`config.mk`:
```
export PLATFORM = asap7
export DESIGN_NAME = robot_path_sequencer_flat
export DESIGN_NICKNAME = d
export VERILOG_FILES = /design/src/rtl/robot_path_sequencer_if.sv /design/src/rtl/robot_path_sequencer.sv /design/src/flat_wrapper.sv
export SDC_FILE = /design/constraint.sdc
export NUM_CORES = 1
export LEC_CHECK = 0
export BUFFER_PORTS_ARGS = -buffer_cell BUFx2_ASAP7_75t_R
export CORE_ASPECT_RATIO = 1.1
export CORE_MARGIN = 2
export CORE_UTILIZATION = 59
export CORNER = BC
export CTS_CLUSTER_DIAMETER = 40
export DETAILED_ROUTE_END_ITERATION = 16
export MAX_ROUTING_LAYER = M5
export PLACE_DENSITY = 0.81
export SETUP_SLACK_MARGIN = 5.0
export SYNTH_ARGS = -nofsm -noshare
export SYNTH_HDL_FRONTEND = slang
export SYNTH_SLANG_ARGS = --single-unit
export TNS_END_PERCENT = 5
```
`constraint.sdc`:
```
# times in ps, capacitances in fF
create_clock -name clk -period 355 [get_ports clk]
set_input_delay 53.25 -clock clk [delete_from_list [all_inputs] [get_ports clk]]
set_output_delay 53.25 -clock clk [all_outputs]
set_load 1 [all_outputs]
```
`src/rtl/robot_path_sequencer_if.sv`:
```
// Operator/programming bundle for robot_path_sequencer: board inputs in, verdict and display drive out.
interface robot_path_sequencer_if #(
  parameter int DIGIT_W = 4
);
  logic               prog_en;
  logic [2:0]         prog_addr;
  logic [DIGIT_W-1:0] prog_data;
  logic               start;
  logic               insere;
  logic [DIGIT_W-1:0] path_input;
  logic               busy;
  logic [2:0]         step_counter;
  logic [2:0]         error_count;
  logic [1:0]         result;
  logic               result_valid;
  logic               done_pulse;
  logic [DIGIT_W-1:0] last_digit;
  logic               led_error;

  modport master (
    output prog_en, prog_addr, prog_data, start, insere, path_input,
    input  busy, step_counter, error_count, result, result_valid,
           done_pulse, last_digit, led_error
  );

  modport slave (
    input  prog_en, prog_addr, prog_data, start, insere, path_input,
    output busy, step_counter, error_count, result, result_valid,
           done_pulse, last_digit, led_error
  );
endinterface

```
`src/rtl/robot_path_sequencer.sv`:
```
// Runs robot-path attempts against a programmable digit sequence and issues an S/P/F verdict.
// Submissions are rising edges of insere; idle time in RUN is charged as an error after a timeout.
module robot_path_sequencer #(
  parameter int PATH_LEN       = 6,
  parameter int MAX_ERRORS     = 2,
  parameter int TIMEOUT_CYCLES = 1000,
  parameter int DIGIT_W        = 4
) (
  input  logic                  clk,
  input  logic                  reset,
  robot_path_sequencer_if.slave bus
);
  localparam int                 TIMER_W    = $clog2(TIMEOUT_CYCLES);
  localparam logic [TIMER_W-1:0] TIMER_LAST = TIMER_W'(TIMEOUT_CYCLES - 1);
  localparam logic [2:0]         STEP_MAX   = 3'(PATH_LEN);
  localparam logic [2:0]         ERR_MAX    = 3'(MAX_ERRORS);
  localparam logic [3:0]         ADDR_LIMIT = 4'(PATH_LEN);

  localparam logic [1:0] RES_S    = 2'b00;
  localparam logic [1:0] RES_P    = 2'b01;
  localparam logic [1:0] RES_F    = 2'b10;
  localparam logic [1:0] RES_NONE = 2'b11;

  typedef enum logic [1:0] {IDLE, RUN, DONE} state_t;

  state_t               state_reg;
  logic                 insere_q_reg;
  logic [TIMER_W-1:0]   timer_reg;
  logic [2:0]           step_reg;
  logic [2:0]           err_reg;
  logic [1:0]           result_reg;
  logic                 result_valid_reg;
  logic                 done_pulse_reg;
  logic                 busy_reg;
  logic [DIGIT_W-1:0]   last_digit_reg;
  logic                 led_error_reg;
  logic [DIGIT_W-1:0]   mem_reg [8];

  logic       submit;
  logic       digit_match;
  logic       timeout_hit;
  logic       charge_error;
  logic       wr_ok;
  logic [2:0] step_inc;
  logic [2:0] err_inc;
  logic [7:0] mem_we;

  // Factory path restored on every reset: 5,9,0,0,6,0 with unused slots zero.
  function automatic logic [DIGIT_W-1:0] default_digit(input int idx);
    case (idx)
      0:       return DIGIT_W'(5);
      1:       return DIGIT_W'(9);
      4:       return DIGIT_W'(6);
      default: return '0;
    endcase
  endfunction

  assign submit       = (state_reg == RUN) && bus.insere && !insere_q_reg;
  assign digit_match  = (bus.path_input == mem_reg[step_reg]);
  assign timeout_hit  = (state_reg == RUN) && !submit && (timer_reg == TIMER_LAST);
  assign charge_error = (submit && !digit_match) || timeout_hit;
  assign step_inc     = step_reg + 3'd1;
  assign err_inc      = err_reg + 3'd1;
  assign wr_ok        = bus.prog_en && (state_reg != RUN) && ({1'b0, bus.prog_addr} < ADDR_LIMIT);

  generate
    for (genvar gi = 0; gi < 8; gi++) begin : g_mem_we
      assign mem_we[gi] = wr_ok && (bus.prog_addr == 3'(gi));
    end
  endgenerate

  always_ff @(posedge clk) begin
    for (int i = 0; i < 8; i++) begin
      if (reset) begin
        mem_reg[i] <= default_digit(i);
      end else if (mem_we[i]) begin
        mem_reg[i] <= bus.prog_data;
      end
    end
  end

  always_ff @(posedge clk) begin
    if (reset) begin
      state_reg        <= IDLE;
      insere_q_reg     <= 1'b0;
      timer_reg        <= '0;
      step_reg         <= '0;
      err_reg          <= '0;
      result_reg       <= RES_NONE;
      result_valid_reg <= 1'b0;
      done_pulse_reg   <= 1'b0;
      busy_reg         <= 1'b0;
      last_digit_reg   <= '0;
      led_error_reg    <= 1'b1;
    end else begin
      insere_q_reg   <= bus.insere;
      done_pulse_reg <= 1'b0;
      case (state_reg)
        IDLE, DONE: begin
          // A write cycle always wins over start so programming can't launch an attempt.
          if (bus.start && !bus.prog_en) begin
            state_reg        <= RUN;
            busy_reg         <= 1'b1;
            result_valid_reg <= 1'b0;
            step_reg         <= '0;
            err_reg          <= '0;
            timer_reg        <= '0;
            result_reg       <= RES_NONE;
            led_error_reg    <= 1'b1;
          end
        end
        RUN: begin
          if (submit) begin
            last_digit_reg <= bus.path_input;
          end
          if (charge_error) begin
            err_reg       <= err_inc;
            led_error_reg <= 1'b0;
            timer_reg     <= '0;
            if (err_inc == ERR_MAX) begin
              state_reg        <= DONE;
              busy_reg         <= 1'b0;
              result_valid_reg <= 1'b1;
              done_pulse_reg   <= 1'b1;
              result_reg       <= RES_F;
            end
          end else if (submit) begin
            step_reg  <= step_inc;
            timer_reg <= '0;
            if (step_inc == STEP_MAX) begin
              state_reg        <= DONE;
              busy_reg         <= 1'b0;
              result_valid_reg <= 1'b1;
              done_pulse_reg   <= 1'b1;
              result_reg       <= (err_reg == 3'd0) ? RES_S : RES_P;
              led_error_reg    <= (err_reg == 3'd0);
            end
          end else begin
            timer_reg <= timer_reg + 1'b1;
          end
        end
        default: begin
          state_reg <= IDLE;
        end
      endcase
    end
  end

  assign bus.busy         = busy_reg;
  assign bus.step_counter = step_reg;
  assign bus.error_count  = err_reg;
  assign bus.result       = result_reg;
  assign bus.result_valid = result_valid_reg;
  assign bus.done_pulse   = done_pulse_reg;
  assign bus.last_digit   = last_digit_reg;
  assign bus.led_error    = led_error_reg;
endmodule
```
`src/flat_wrapper.sv`:
```
// flat-port wrapper written by rule: the top's interface ports become plain ports
module robot_path_sequencer_flat 
#(
  parameter int PATH_LEN       = 6,
  parameter int MAX_ERRORS     = 2,
  parameter int TIMEOUT_CYCLES = 1000,
  parameter int DIGIT_W        = 4
)
  (clk, reset, bus_prog_en, bus_prog_addr, bus_prog_data, bus_start, bus_insere, bus_path_input, bus_busy, bus_step_counter, bus_error_count, bus_result, bus_result_valid, bus_done_pulse, bus_last_digit, bus_led_error);
  robot_path_sequencer_if #(.DIGIT_W(DIGIT_W)) bus_i ();
  input  logic clk;
  input  logic reset;
  input wire logic [$bits(bus_i.prog_en)-1:0] bus_prog_en;
  input wire logic [$bits(bus_i.prog_addr)-1:0] bus_prog_addr;
  input wire logic [$bits(bus_i.prog_data)-1:0] bus_prog_data;
  input wire logic [$bits(bus_i.start)-1:0] bus_start;
  input wire logic [$bits(bus_i.insere)-1:0] bus_insere;
  input wire logic [$bits(bus_i.path_input)-1:0] bus_path_input;
  output wire logic [$bits(bus_i.busy)-1:0] bus_busy;
  output wire logic [$bits(bus_i.step_counter)-1:0] bus_step_counter;
  output wire logic [$bits(bus_i.error_count)-1:0] bus_error_count;
  output wire logic [$bits(bus_i.result)-1:0] bus_result;
  output wire logic [$bits(bus_i.result_valid)-1:0] bus_result_valid;
  output wire logic [$bits(bus_i.done_pulse)-1:0] bus_done_pulse;
  output wire logic [$bits(bus_i.last_digit)-1:0] bus_last_digit;
  output wire logic [$bits(bus_i.led_error)-1:0] bus_led_error;
  assign bus_i.prog_en = bus_prog_en;
  assign bus_i.prog_addr = bus_prog_addr;
  assign bus_i.prog_data = bus_prog_data;
  assign bus_i.start = bus_start;
  assign bus_i.insere = bus_insere;
  assign bus_i.path_input = bus_path_input;
  assign bus_busy = bus_i.busy;
  assign bus_step_counter = bus_i.step_counter;
  assign bus_error_count = bus_i.error_count;
  assign bus_result = bus_i.result;
  assign bus_result_valid = bus_i.result_valid;
  assign bus_done_pulse = bus_i.done_pulse;
  assign bus_last_digit = bus_i.last_digit;
  assign bus_led_error = bus_i.led_error;
  robot_path_sequencer #(.PATH_LEN(PATH_LEN), .MAX_ERRORS(MAX_ERRORS), .TIMEOUT_CYCLES(TIMEOUT_CYCLES), .DIGIT_W(DIGIT_W)) u_core (.clk(clk), .reset(reset), .bus(bus_i));
endmodule
```
==> results of run 1 <==
==> layout make-up <==
class | count | area share, %
Multi-Input combinational cell | 202 | 47.2
Sequential cell | 56 | 36.9
Timing Repair Buffer | 32 | 5.31
Inverter | 51 | 5.04
Tap cell | 62 | 4.09
Clock buffer | 6 | 1.09
Clock inverter | 2 | 0.396
==> worst register-to-register path, stage delays in order (launching register included) <==
cell and delay [ps]:
DFFHQNx1_ASAP7_75t_R 68, INVx1_ASAP7_75t_R 36, AO21x1_ASAP7_75t_R 21, XNOR2x2_ASAP7_75t_R 25
AOI22x1_ASAP7_75t_R 10, AND4x1_ASAP7_75t_R 25, AO21x2_ASAP7_75t_R 22, AO32x1_ASAP7_75t_R 35
AND2x2_ASAP7_75t_R 22, AND3x2_ASAP7_75t_R 20
==> per-stage QoR <==
stage / instances / hold slack [ps] / area (sq um) / total power, mW / worst slack (ps)
2_1_floorplan: 320 / 44.2 / 40.4 / 0.327 / 85.0
3_3_place_gp: 403 / 45.2 / 43.6 / 0.342 / 66.3
3_5_place_dp: 403 / 45.3 / 43.6 / 0.343 / 62.6
4_1_cts: 411 / 21.2 / 44.2 / 0.445 / 61.8
5_1_grt: 411 / 20.5 / 44.2 / 0.455 / 51.0
6_report: 411 / 22.8 / 44.2 / 0.443 / 61.6
==> how the worst max path moves through the flow <==
stage	to	slack, ps	cells past startpoint	start
after global placement	u_core.timer_reg[9]$_SDFFE_PP0P_	66	10	bus_prog_en
after detailed placement	u_core.timer_reg[9]$_SDFFE_PP0P_	63	10	bus_prog_en
final	u_core.bus.done_pulse$_SDFF_PP0_	62	9	register
after floorplan	u_core.timer_reg[9]$_SDFFE_PP0P_	85	9	bus_prog_en
after global routing	u_core.bus.done_pulse$_SDFF_PP0_	51	9	register
after CTS	u_core.bus.done_pulse$_SDFF_PP0_	62	9	register
==> kinds of logic after synthesis <==
logic type	count (synthesis)	share of synthesized area, %
and+or+nand+nor	105	24.1
AOI/OAI and AO/OA	83	21.9
buffers and inverters	62	8.04
DFF	56	40.4
xor gates and xnor gates	14	5.62
==> cells in the mapped netlist (2+ instances only) <==
cell,instances,share of area (%)
AND3x1_ASAP7_75t_R,17,3.7
OR5x1_ASAP7_75t_R,2,0.58
AND4x1_ASAP7_75t_R,2,0.50
OA21x2_ASAP7_75t_R,22,5.6
XNOR2x2_ASAP7_75t_R,5,2.0
AND2x2_ASAP7_75t_R,16,3.5
AO21x1_ASAP7_75t_R,19,4.1
OR3x1_ASAP7_75t_R,24,5.2
BUFx6f_ASAP7_75t_R,3,1.1
AOI21x1_ASAP7_75t_R,10,2.9
NOR2x1_ASAP7_75t_R,5,1.1
OAI21x1_ASAP7_75t_R,16,4.6
AND2x4_ASAP7_75t_R,3,1.1
INVx1_ASAP7_75t_R,51,5.5
OR2x2_ASAP7_75t_R,7,1.5
NAND2x1_ASAP7_75t_R,16,3.5
OR4x1_ASAP7_75t_R,9,2.3
BUFx2_ASAP7_75t_R,8,1.4
XNOR2x1_ASAP7_75t_R,2,0.87
XOR2x2_ASAP7_75t_R,7,2.8
AO32x1_ASAP7_75t_R,2,0.58
DFFHQNx1_ASAP7_75t_R,56,40
OA211x2_ASAP7_75t_R,11,3.2
==> power groups by stage <==
| stage | clock, mW | combinational [mW] | sequential [mW] |
|---|---|---|---|
| 5_1_grt | 0.118 | 0.0796 | 0.258 |
| 3_3_place_gp | 0 | 0.0758 | 0.267 |
| 2_1_floorplan | 0 | 0.0614 | 0.266 |
| 3_5_place_dp | 0 | 0.0763 | 0.267 |
| 6_report | 0.109 | 0.0761 | 0.257 |
| 4_1_cts | 0.111 | 0.0764 | 0.257 |
==> per-layer routing <==
layer | track usage [%] | wire (um) | vias up
M1 | - | - | 1124
M2 | 12.3 | 266 | 1401
M3 | 10.9 | 326 | 109
M4 | 1.75 | 47 | 30
M5 | 2.00 | 29 | 0
M6 | - | 0 | 0
M7 | - | 0 | -
==> impl_summary.txt, run 1 <==
----------------------------------------------------
[Final layout]
  Proportion of layout cells with a drive suffix above 1 ... approximately a third
  Antenna Cells ... 0
  Area growth, synth to finish ... 9.37%
  Area of combinational cells with multiple inputs ... ~21 sq um
  Storage element area ... around 16 sq um
  Most common library cell in the layout ignoring fill and taps ... DFFHQNx1_ASAP7_75t_R
  Commonest cells after routing, fill and taps aside ... DFFHQNx1_ASAP7_75t_R (56), INVx1_ASAP7_75t_R (51), BUFx2_ASAP7_75t_R (36)
  Max FFs per register ... 24
  Share of the core filled with cells in the final layout ... approximately 67%
  Count of nets after finishing ... approximately 360
  Fill cells ... 372

[Timing]
  Max Transition Viols Final ... 0
  Max-slew headroom at the worst pin ... between 70% and 80%
  Clock skew after layout ... 5.49 ps
  Final total negative setup slack ... 0 ps
  Highest attainable clock frequency ... between 3000 and 4000 MHz
  Setup-failing EPs final ... 0
  Final clock period utilization by the worst path ... 82.7%
  Pin slew with the least headroom to its limit ... about 73 ps
  Final Critical Period ... around 290 ps
  Unrepaired setup endpoints after global routing ... false
  Final Hold Vio Count ... 0

[Worst setup path]
  Arrival time reported for the critical path endpoint ... about 330 ps
  Highest net fanout along the worst path ... 14
  Category of the critical setup timing path ... reg2reg
  CP max stage cell ... DFFHQNx1_ASAP7_75t_R
  Data required time at the worst endpoint ... just under 400 ps
  Count of cells along the worst register-to-register path ... 9
  Sequence of cells on the critical path ... INVx1 > AO21x1 > XNOR2x2 > AOI22x1 > AND4x1 > AO21x2 > AO32x1 > AND2x2 > AND3x2
  Worst path buffer plus inverter count ... 1
  Largest stage delay, worst path ... 68 ps
  Reg2Reg Setup Slack ... roughly 60 ps
  Endpoint of the most critical register-to-register path ... u_core.bus.done_pulse$_SDFF_PP0_
  CP Launch Type ... register
  Kind of end point of the critical path ... register
  Gate family responsible for the most delay along the worst path ... compound AO/OA/AOI/OAI gates

[Global route]
  Tot GR Track Use ... around 7.2%
  Overflow left after global routing ... 0
  First-pass GRT wire length ... 1120 um
  Pin count of the biggest net entering global routing ... 33
  Via count of the first global-routing pass ... about 2500

[Clocking]
  Maximum clock insertion buffer count ... 2
  Resize count post-CTS ... 0
  CTS tree ... built
  Clock transition time at the flip-flop clock pins of the worst setup and hold paths ... approximately 37 ps
  Number of hold-repair buffers added at the cts stage ... 0
  Clock sink count ... between 50 and 60
  # H-tree levels ... 2
  Number of CTS-inserted buffers ... 5
  Worst-Skew Late Latency ... 45 ps
  Setup repair bufs after CTS ... 0
  CTS Root Cell ... BUFx2_ASAP7_75t_R

[Placed design]
  Routability Congestion ... between 0.6 and 0.7
  Port buffer count ... 31
  Detailed-placement wirelength estimate ... roughly 530 um

[Yosys]
  Sequential cell area fraction in the yosys report ... 40.4%
  Distinct cells, synth ... 30
  Gate count after technology mapping ... 320
  Synth warn ... 1
  Mean cell area of the mapped netlist ... 0.126 sq um
  Combined area of all synthesized cells ... 40.4 sq um
  Flip-flop and latch count after synthesis ... 56
  Share of synthesized flip-flops with an asynchronous set or reset ... 0%
  Synthesized netlist net count ... 336
  Most instantiated flip-flop cell in the synthesis netlist ... DFFHQNx1_ASAP7_75t_R

[Worst hold path]
  Hold EP ... u_core.insere_q_reg$_SDFF_PP0_
  Source of the worst hold timing path ... bus_insere
  Cell count of the worst hold path ... 2
  Tightest Hold Check Type ... in2reg

[Flow run]
  Max capacitance violation total ... 0

[Detailed routing]
  Violation count after the first detailed-routing iteration ... 140
  Mean number of vias per cell ... 6.48
  Post-Route WL ... roughly 670 um
  Detailed-routing iteration count for the pre-antenna-repair pass ... 2
  DRC violations left ... 0
  Antenna-violating nets left ... 0
  Vias post-DR ... 2664
  Routed wire length per instance ... approximately 1.6 um

[Floorplan]
  Width of the die ... 11.9 um
  Initial core utilization ... between 60% and 70%
  Core ar. ... between 60 and 70 sq um
  Die area ... between 150 and 200 sq um
  Row cnt ... 31
  Die height ... about 13 um
  Count of pins on the block boundary ... 32

[Power]
  Power Internal ... around 0.32 mW
  Leakage power summed over all cells ... between 20 and 30 nW
  Clock network fraction of total power ... between 20% and 30%
  Total power density per cell area ... between 10000 and 15000 nW/um^2
  Power dissipated by switching net loads ... approximately 0.12 mW
  Worst IR drop on VDD ... approximately 2500 uV
  Switching part of the total power ... about 28%
  Seq pwr share ... just under 60%
  Part of the power in combinational logic ... 17.2%

[Status]
  Outcome ... finished clean

----------------------------------------------------
Power figures use the tool's default switching activity.
==> run 2: changes to the inputs <==
Settings changed: CORE_UTILIZATION 59 to 53, PLACE_DENSITY 0.81 to 0.77.
Clock period 355 ps to 240 ps, I/O delays scaled along.
==> run 2 against run 1 <==
  * Global-route usage down 0.073 points
  * Count of clock-buffer cells in the layout fell by 1
  * Sequential power rose by 47%
  * Largest cell class unchanged
  * Highest routed layer unchanged
  * Setup slack worse by 78 ps
  * Flip-flop and latch count did not move
  * Cell count is 8.3% higher
  * Sequential share of layout area decreased by 2.3 points
  * Largest power group unchanged
  * The run now ends with negative setup slack unresolved
==> impl_summary.txt, run 2 (synthesized netlist as in run 1, its figures left out) <==
----------------------------------------------------
[Status]
  Outcome ... finished with violations
  Failing checks ... negative setup slack

[Timing]
  Max Transition Viols Final ... 0 (unchanged)
  Final Critical Period ... 256 ps (-37.1 ps)
  Clock skew after layout ... 3.92 ps (-1.56 ps)
  Highest attainable clock frequency ... 3900 MHz (+14%)
  Unrepaired setup endpoints after global routing ... true
  Worst setup slack after layout ... -16.4 ps (-77.9 ps)
  Final total negative setup slack ... -110 ps (-110 ps)
  Max-slew headroom at the worst pin ... 72.8% (-4.4 points)
  Pin slew with the least headroom to its limit ... 87.0 ps (+14.0 ps)
  Final clock period utilization by the worst path ... 107% (+24 points)
  Final Hold Vio Count ... 0 (unchanged)
  Setup-failing EPs final ... 13 (+13)

[Power]
  Leakage power summed over all cells ... 33.5 nW (+16%)
  Total power density per cell area ... 13500 nW/um^2 (+35%)
  Worst IR drop on VDD ... 4470 uV (+76%)
  Post-route total power ... 0.636 mW (+44%)

[Floorplan]
  Row cnt ... 33 (+6.5%)
  Count of pins on the block boundary ... 32 (unchanged)
  Core ar. ... 73.6 sq um (+12%)
  Die height ... 13.2 um (+3.8%)
  Die area ... 162 sq um (+7.6%)
  Initial core utilization ... 54.9% (-6.8 points)
  Width of the die ... 12.3 um (+3.7%)

[Global route]
  Pin count of the biggest net entering global routing ... 33 (unchanged)
  Via count of the first global-routing pass ... 2642 (+6.9%)
  First-pass GRT wire length ... 1190 um (+6.4%)
  Tot GR Track Use ... 7.13% (-0.073 points)
  Overflow left after global routing ... 0 (unchanged)

[Detailed routing]
  Post-Route WL ... 715 um (+6.9%)
  Antenna-violating nets left ... 0 (unchanged)
  Mean number of vias per cell ... 6.23 (-3.8%)
  DRC violations left ... 0 (unchanged)
  Detailed-routing iteration count for the pre-antenna-repair pass ... 3 (+1)
  Violation count after the first detailed-routing iteration ... 96 (-31%)
  Vias post-DR ... 2774 (+4.1%)
  Routed wire length per instance ... 1.61 um (-1.3%)

[Final layout]
  Fill cells ... 405 (+8.9%)
  Antenna Cells ... 0 (unchanged)
  Area of combinational cells with multiple inputs ... 20.9 sq um (+0.35%)
  Proportion of layout cells with a drive suffix above 1 ... 38.8% (+5.8 points)
  Final std cell area, no fill ... 47.1 sq um (+6.6%)
  Most common library cell in the layout ignoring fill and taps ... DFFHQNx1_ASAP7_75t_R
  Final cell count without fillers ... 445 (+8.3%)
  Area growth, synth to finish ... 16.5%
  Storage element area ... 16.3 sq um (unchanged)
  Count of nets after finishing ... 397 (+9.1%)
  Commonest cells after routing, fill and taps aside ... DFFHQNx1_ASAP7_75t_R (56), INVx1_ASAP7_75t_R (51), BUFx2_ASAP7_75t_R (36)
  Max FFs per register ... 24 (unchanged)

[Placed design]
  Routability Congestion ... 0.628 (+2.3%)
  Number of placed cells counting well taps ... 440 (+9.2%)
  Port buffer count ... 31 (unchanged)
  Detailed-placement wirelength estimate ... 583 um (+9.3%)
  Instance area after placement ... 46.7 sq um (+7.2%)
  Post-Place Setup Slack ... -21.0 ps (-83.6 ps)

[Clocking]
  Maximum clock insertion buffer count ... 2 (unchanged)
  Number of CTS-inserted buffers ... 5 (unchanged)
  Clock transition time at the flip-flop clock pins of the worst setup and hold paths ... 34 ps (-4 ps)
  CTS tree ... built
  CTS Root Cell ... BUFx2_ASAP7_75t_R
  Worst-Skew Late Latency ... 42 ps (-3 ps)
  # H-tree levels ... 2 (unchanged)
  Clock sink count ... 56 (unchanged)
  Number of hold-repair buffers added at the cts stage ... 0 (unchanged)

[Worst setup path]
  Data required time at the worst endpoint ... 274 ps (-116 ps)
  CP Launch Type ... register
  Category of the critical setup timing path ... reg2reg
  Arrival time reported for the critical path endpoint ... 291 ps (-38 ps)
  Highest net fanout along the worst path ... 10 (-4)
  Kind of end point of the critical path ... register

[Flow run]
  Max capacitance violation total ... 0 (unchanged)

[Worst hold path]
  Tightest Hold Check Type ... in2reg

----------------------------------------------------
==> run 2: path summary, 6_finish.rpt <==
path                                                   startpoint                                 to  slack (ps)  cells past startpoint
worst min register to register  u_core.bus.result[1]$_SDFFE_PP1P_  u_core.bus.result[1]$_SDFFE_PP1P_          47                      3
worst max register to register                           register   u_core.bus.done_pulse$_SDFF_PP0_         -16                     10
worst min-delay path                                   bus_insere     u_core.insere_q_reg$_SDFF_PP0_           7                      2
worst max-delay path                                     register   u_core.bus.done_pulse$_SDFF_PP0_         -16                     10
==> run 2: timing repair <==
item | in CTS | in global routing
endpoints found under the setup margin | 15 | 18
gates cloned | 0 | 0
setup buffers | 0 | 0
resized for setup | 1 | 1
pin swaps | 6 | 6
==> run 2: power breakdown <==
group	switching, mW	internal, mW	leakage [nW]
registers	0.00881	0.370	8.86
logic	0.0613	0.0660	24.4
clock network	0.101	0.0287	0.217
total	0.171	0.465	33.5
==> run 2: area by class of cell <==
cell class / count / share of cell area (%)
Inverter: 51 / 4.73
Tap cell: 66 / 4.08
Clock buffer: 5 / 0.773
Sequential cell: 56 / 34.6
Multi-Input combinational cell: 202 / 44.4
Timing Repair Buffer: 65 / 11.4
==> run 2: layer usage <==
metal | GRT usage [%] | routed length [um]
M6 | - | 0
M4 | 2.13 | 59
M7 | - | 0
M5 | 1.59 | 21
M2 | 11.7 | 282
M3 | 11.1 | 351
==> run 2: per-stage QoR <==
stage	util (%)	hold WS (ps)
6_report	64.0	7.32
5_1_grt	64.0	4.60
4_1_cts	64.0	5.95
3_5_place_dp	63.4	45.3
3_3_place_gp	63.4	44.4
2_1_floorplan	-	38.2
==> run 2: critical path, stage by stage, from the launching register on <==
cell                  delay (ps)
DFFHQNx1_ASAP7_75t_R          51
BUFx6f_ASAP7_75t_R            20
NAND2x2_ASAP7_75t_R            5
OA211x2_ASAP7_75t_R           24
AO221x1_ASAP7_75t_R           25
XNOR2x1_ASAP7_75t_R            9
AND4x1_ASAP7_75t_R            23
AO21x2_ASAP7_75t_R            20
AO32x2_ASAP7_75t_R            30
AND2x2_ASAP7_75t_R            18
AND3x2_ASAP7_75t_R            20
==> run 3: changes to the inputs <==
Settings changed: SKIP_LAST_GASP set to 1.
==> run 3 against run 2 <==
  * The run still ends with negative setup slack unresolved
  * Register-to-register slack hardly changed
  * Maximum frequency hardly changed
  * Setup slack better by 0.12 ps
  * Non-clock buffer count stayed put
  * Final area is 0.12% lower
  * Sequential power hardly changed
  * Critical endpoint unchanged
  * Via count is 0.11% lower
  * Combinational power hardly changed
  * Global-route usage stayed put
  * Hold slack better by 0.062 ps
==> impl_summary.txt, run 3 (synthesized netlist as in run 1, its figures left out) <==
----------------------------------------------------
[Worst setup path]
  Category of the critical setup timing path ... reg2reg
  Highest net fanout along the worst path ... 10 (unchanged)
  Data required time at the worst endpoint ... 274 ps (about the same)
  Kind of end point of the critical path ... register
  Reg2Reg Setup Slack ... -16 ps (about the same)
  CP Launch Type ... register
  Count of cells along the worst register-to-register path ... 10 (unchanged)
  Arrival time reported for the critical path endpoint ... 291 ps (about the same)
  Endpoint of the most critical register-to-register path ... u_core.bus.done_pulse$_SDFF_PP0_
  Destination of the critical timing path ... u_core.bus.done_pulse$_SDFF_PP0_

[Final layout]
  Area growth, synth to finish ... 16.4%
  Storage element area ... 16.3 sq um (unchanged)
  Final cell count without fillers ... 445 (unchanged)
  Fill cells ... 406 (+0.25%)
  Antenna Cells ... 0 (unchanged)
  Commonest cells after routing, fill and taps aside ... DFFHQNx1_ASAP7_75t_R (56), INVx1_ASAP7_75t_R (51), BUFx2_ASAP7_75t_R (36)
  Most common library cell in the layout ignoring fill and taps ... DFFHQNx1_ASAP7_75t_R
  Count of nets after finishing ... 397 (unchanged)
  Area of combinational cells with multiple inputs ... 20.9 sq um (-0.28%)
  Share of the core filled with cells in the final layout ... 64.0% (-0.079 points)
  Final std cell area, no fill ... 47.1 sq um (-0.12%)
  Max FFs per register ... 24 (unchanged)
  Proportion of layout cells with a drive suffix above 1 ... 38.5% (-0.26 points)

[Clocking]
  CTS tree ... built
  # H-tree levels ... 2 (unchanged)
  Clock sink count ... 56 (unchanged)
  Maximum clock insertion buffer count ... 2 (unchanged)
  Setup repair bufs after CTS ... 0 (unchanged)
  Number of CTS-inserted buffers ... 5 (unchanged)
  CTS Root Cell ... BUFx2_ASAP7_75t_R
  Clock transition time at the flip-flop clock pins of the worst setup and hold paths ... 34 ps (about the same)
  Worst-Skew Late Latency ... 42 ps (about the same)

[Timing]
  Final Critical Period ... 256 ps (-0.118 ps)
  Final Hold Vio Count ... 0 (unchanged)
  Worst setup slack after layout ... -16.3 ps (+0.118 ps)
  Highest attainable clock frequency ... 3900 MHz (about the same)
  Unrepaired setup endpoints after global routing ... true
  Setup-failing EPs final ... 15 (+2)
  Pin slew with the least headroom to its limit ... 88.3 ps (+1.27 ps)
  Worst hold margin ... 7.38 ps (+0.0620 ps)
  Max-slew headroom at the worst pin ... 72.4% (-0.40 points)
  Clock skew after layout ... 3.88 ps (-0.0456 ps)
  Max Transition Viols Final ... 0 (unchanged)
  Final clock period utilization by the worst path ... 107% (about the same)

[Floorplan]
  Width of the die ... 12.3 um (unchanged)
  Die area ... 162 sq um (unchanged)
  Row cnt ... 33 (unchanged)
  Initial core utilization ... 54.9% (unchanged)
  Core ar. ... 73.6 sq um (unchanged)
  Count of pins on the block boundary ... 32 (unchanged)
  Die height ... 13.2 um (unchanged)

[Flow run]
  Max capacitance violation total ... 0 (unchanged)

[Placed design]
  Instance area after placement ... 46.7 sq um (unchanged)
  Number of placed cells counting well taps ... 440 (unchanged)
  Routability Congestion ... 0.628 (unchanged)
  Post-Place Setup Slack ... -21.0 ps (unchanged)
  Port buffer count ... 31 (unchanged)
  Detailed-placement wirelength estimate ... 583 um (unchanged)

[Detailed routing]
  Mean number of vias per cell ... 6.23 (-0.11%)
  Post-Route WL ... 716 um (+0.14%)
  Violation count after the first detailed-routing iteration ... 122 (+27%)
  Wire length on M2 ... 280 um (-0.71%)
  DRC violations left ... 0 (unchanged)
  Antenna-violating nets left ... 0 (unchanged)
  Detailed-routing iteration count for the pre-antenna-repair pass ... 4 (+1)
  M4 Wirelength ... 58 um (-1.7%)
  Routed wire length per instance ... 1.61 um (+0.14%)
  Amount of wire on M3 after detailed routing ... 356 um (+1.4%)
  Vias post-DR ... 2771 (-0.11%)

[Global route]
  GRT M4 Usage ... 2.13% (unchanged)
  Tot GR Track Use ... 7.13% (unchanged)
  First-pass GRT wire length ... 1190 um (unchanged)
  Pin count of the biggest net entering global routing ... 33 (unchanged)
  Via count of the first global-routing pass ... 2637 (-0.19%)
  GR Util M2 ... 11.7% (+0.022 points)
  Most crowded layer after global routing ... M2
  Global-route M3 utilization ... 11.1% (-0.018 points)
  Overflow left after global routing ... 0 (unchanged)

[Power]
  Worst IR drop on VDD ... 4470 uV (-0.13%)
  Leakage power summed over all cells ... 33.4 nW (-0.28%)
  Total power density per cell area ... 13500 nW/um^2 (about the same)

[Status]
  Outcome ... finished with violations
  Failing checks ... negative setup slack

[Worst hold path]
  Tightest Hold Check Type ... in2reg

----------------------------------------------------
run 3: changes by cell type in the layout (fill, tap and decap cells not counted):
| cell | delta |
|---|---|
| NAND2x1_ASAP7_75t_R | +1 |
| NAND2x2_ASAP7_75t_R | -1 |
run 3: repair_timing:
item                       CTS  global route
resized for setup            1             0
pin swaps                    0             0
hold endpoints to repair     0             0
hold buffers                 0             0
setup endpoints to repair   15            18
run 3: routing by layer:
metal  vias up  share of wire (%)
M6           0                  0
M2        1457                 39
M1        1187                  -
M3         111                 50
M7           -                  0
M4          16                8.1
M5           0                2.9
run 3: stage by stage:
step           power (mW)  setup TNS, ps
5_1_grt             0.653           -224
6_report            0.636           -123
3_5_place_dp        0.521           -150
3_3_place_gp        0.520           -126
4_1_cts             0.638           -129
2_1_floorplan       0.484           -114
run 3: critical path, cell delays in order (launching register included):
cell,delay [ps]
DFFHQNx1_ASAP7_75t_R,51
BUFx6f_ASAP7_75t_R,19
NAND2x1_ASAP7_75t_R,6
OA211x2_ASAP7_75t_R,25
AO221x1_ASAP7_75t_R,25
XNOR2x1_ASAP7_75t_R,9
AND4x1_ASAP7_75t_R,23
AO21x2_ASAP7_75t_R,21
AO32x2_ASAP7_75t_R,30
AND2x2_ASAP7_75t_R,19
AND3x2_ASAP7_75t_R,20
run 3: power by group:
part           switching [mW]  total [mW]  internal, mW
clock network           0.101       0.130        0.0287
registers             0.00875       0.379         0.370
logic                  0.0614       0.127        0.0661
run 3: how the worst min path moves through the flow:
stage / slack [ps] / depth (start not counted) / end / from
after floorplan: 38 / 1 / u_core.insere_q_reg$_SDFF_PP0_ / bus_insere
after global placement: 44 / 3 / u_core.bus.result[1]$_SDFFE_PP1P_ / u_core.bus.result[1]$_SDFFE_PP1P_
after detailed placement: 45 / 3 / u_core.bus.result[1]$_SDFFE_PP1P_ / u_core.bus.result[1]$_SDFFE_PP1P_
after CTS: 6 / 2 / u_core.insere_q_reg$_SDFF_PP0_ / bus_insere
after global routing: 5 / 2 / u_core.insere_q_reg$_SDFF_PP0_ / bus_insere
final: 7 / 2 / u_core.insere_q_reg$_SDFF_PP0_ / bus_insere
run 3: final cells by class:
type,count,area share (%)
multi-input cells,202,44.3
repair buffers,65,11.4
well taps,66,4.09
clock buffers,5,0.774
flip-flops and latches,56,34.7
inverters,51,4.74
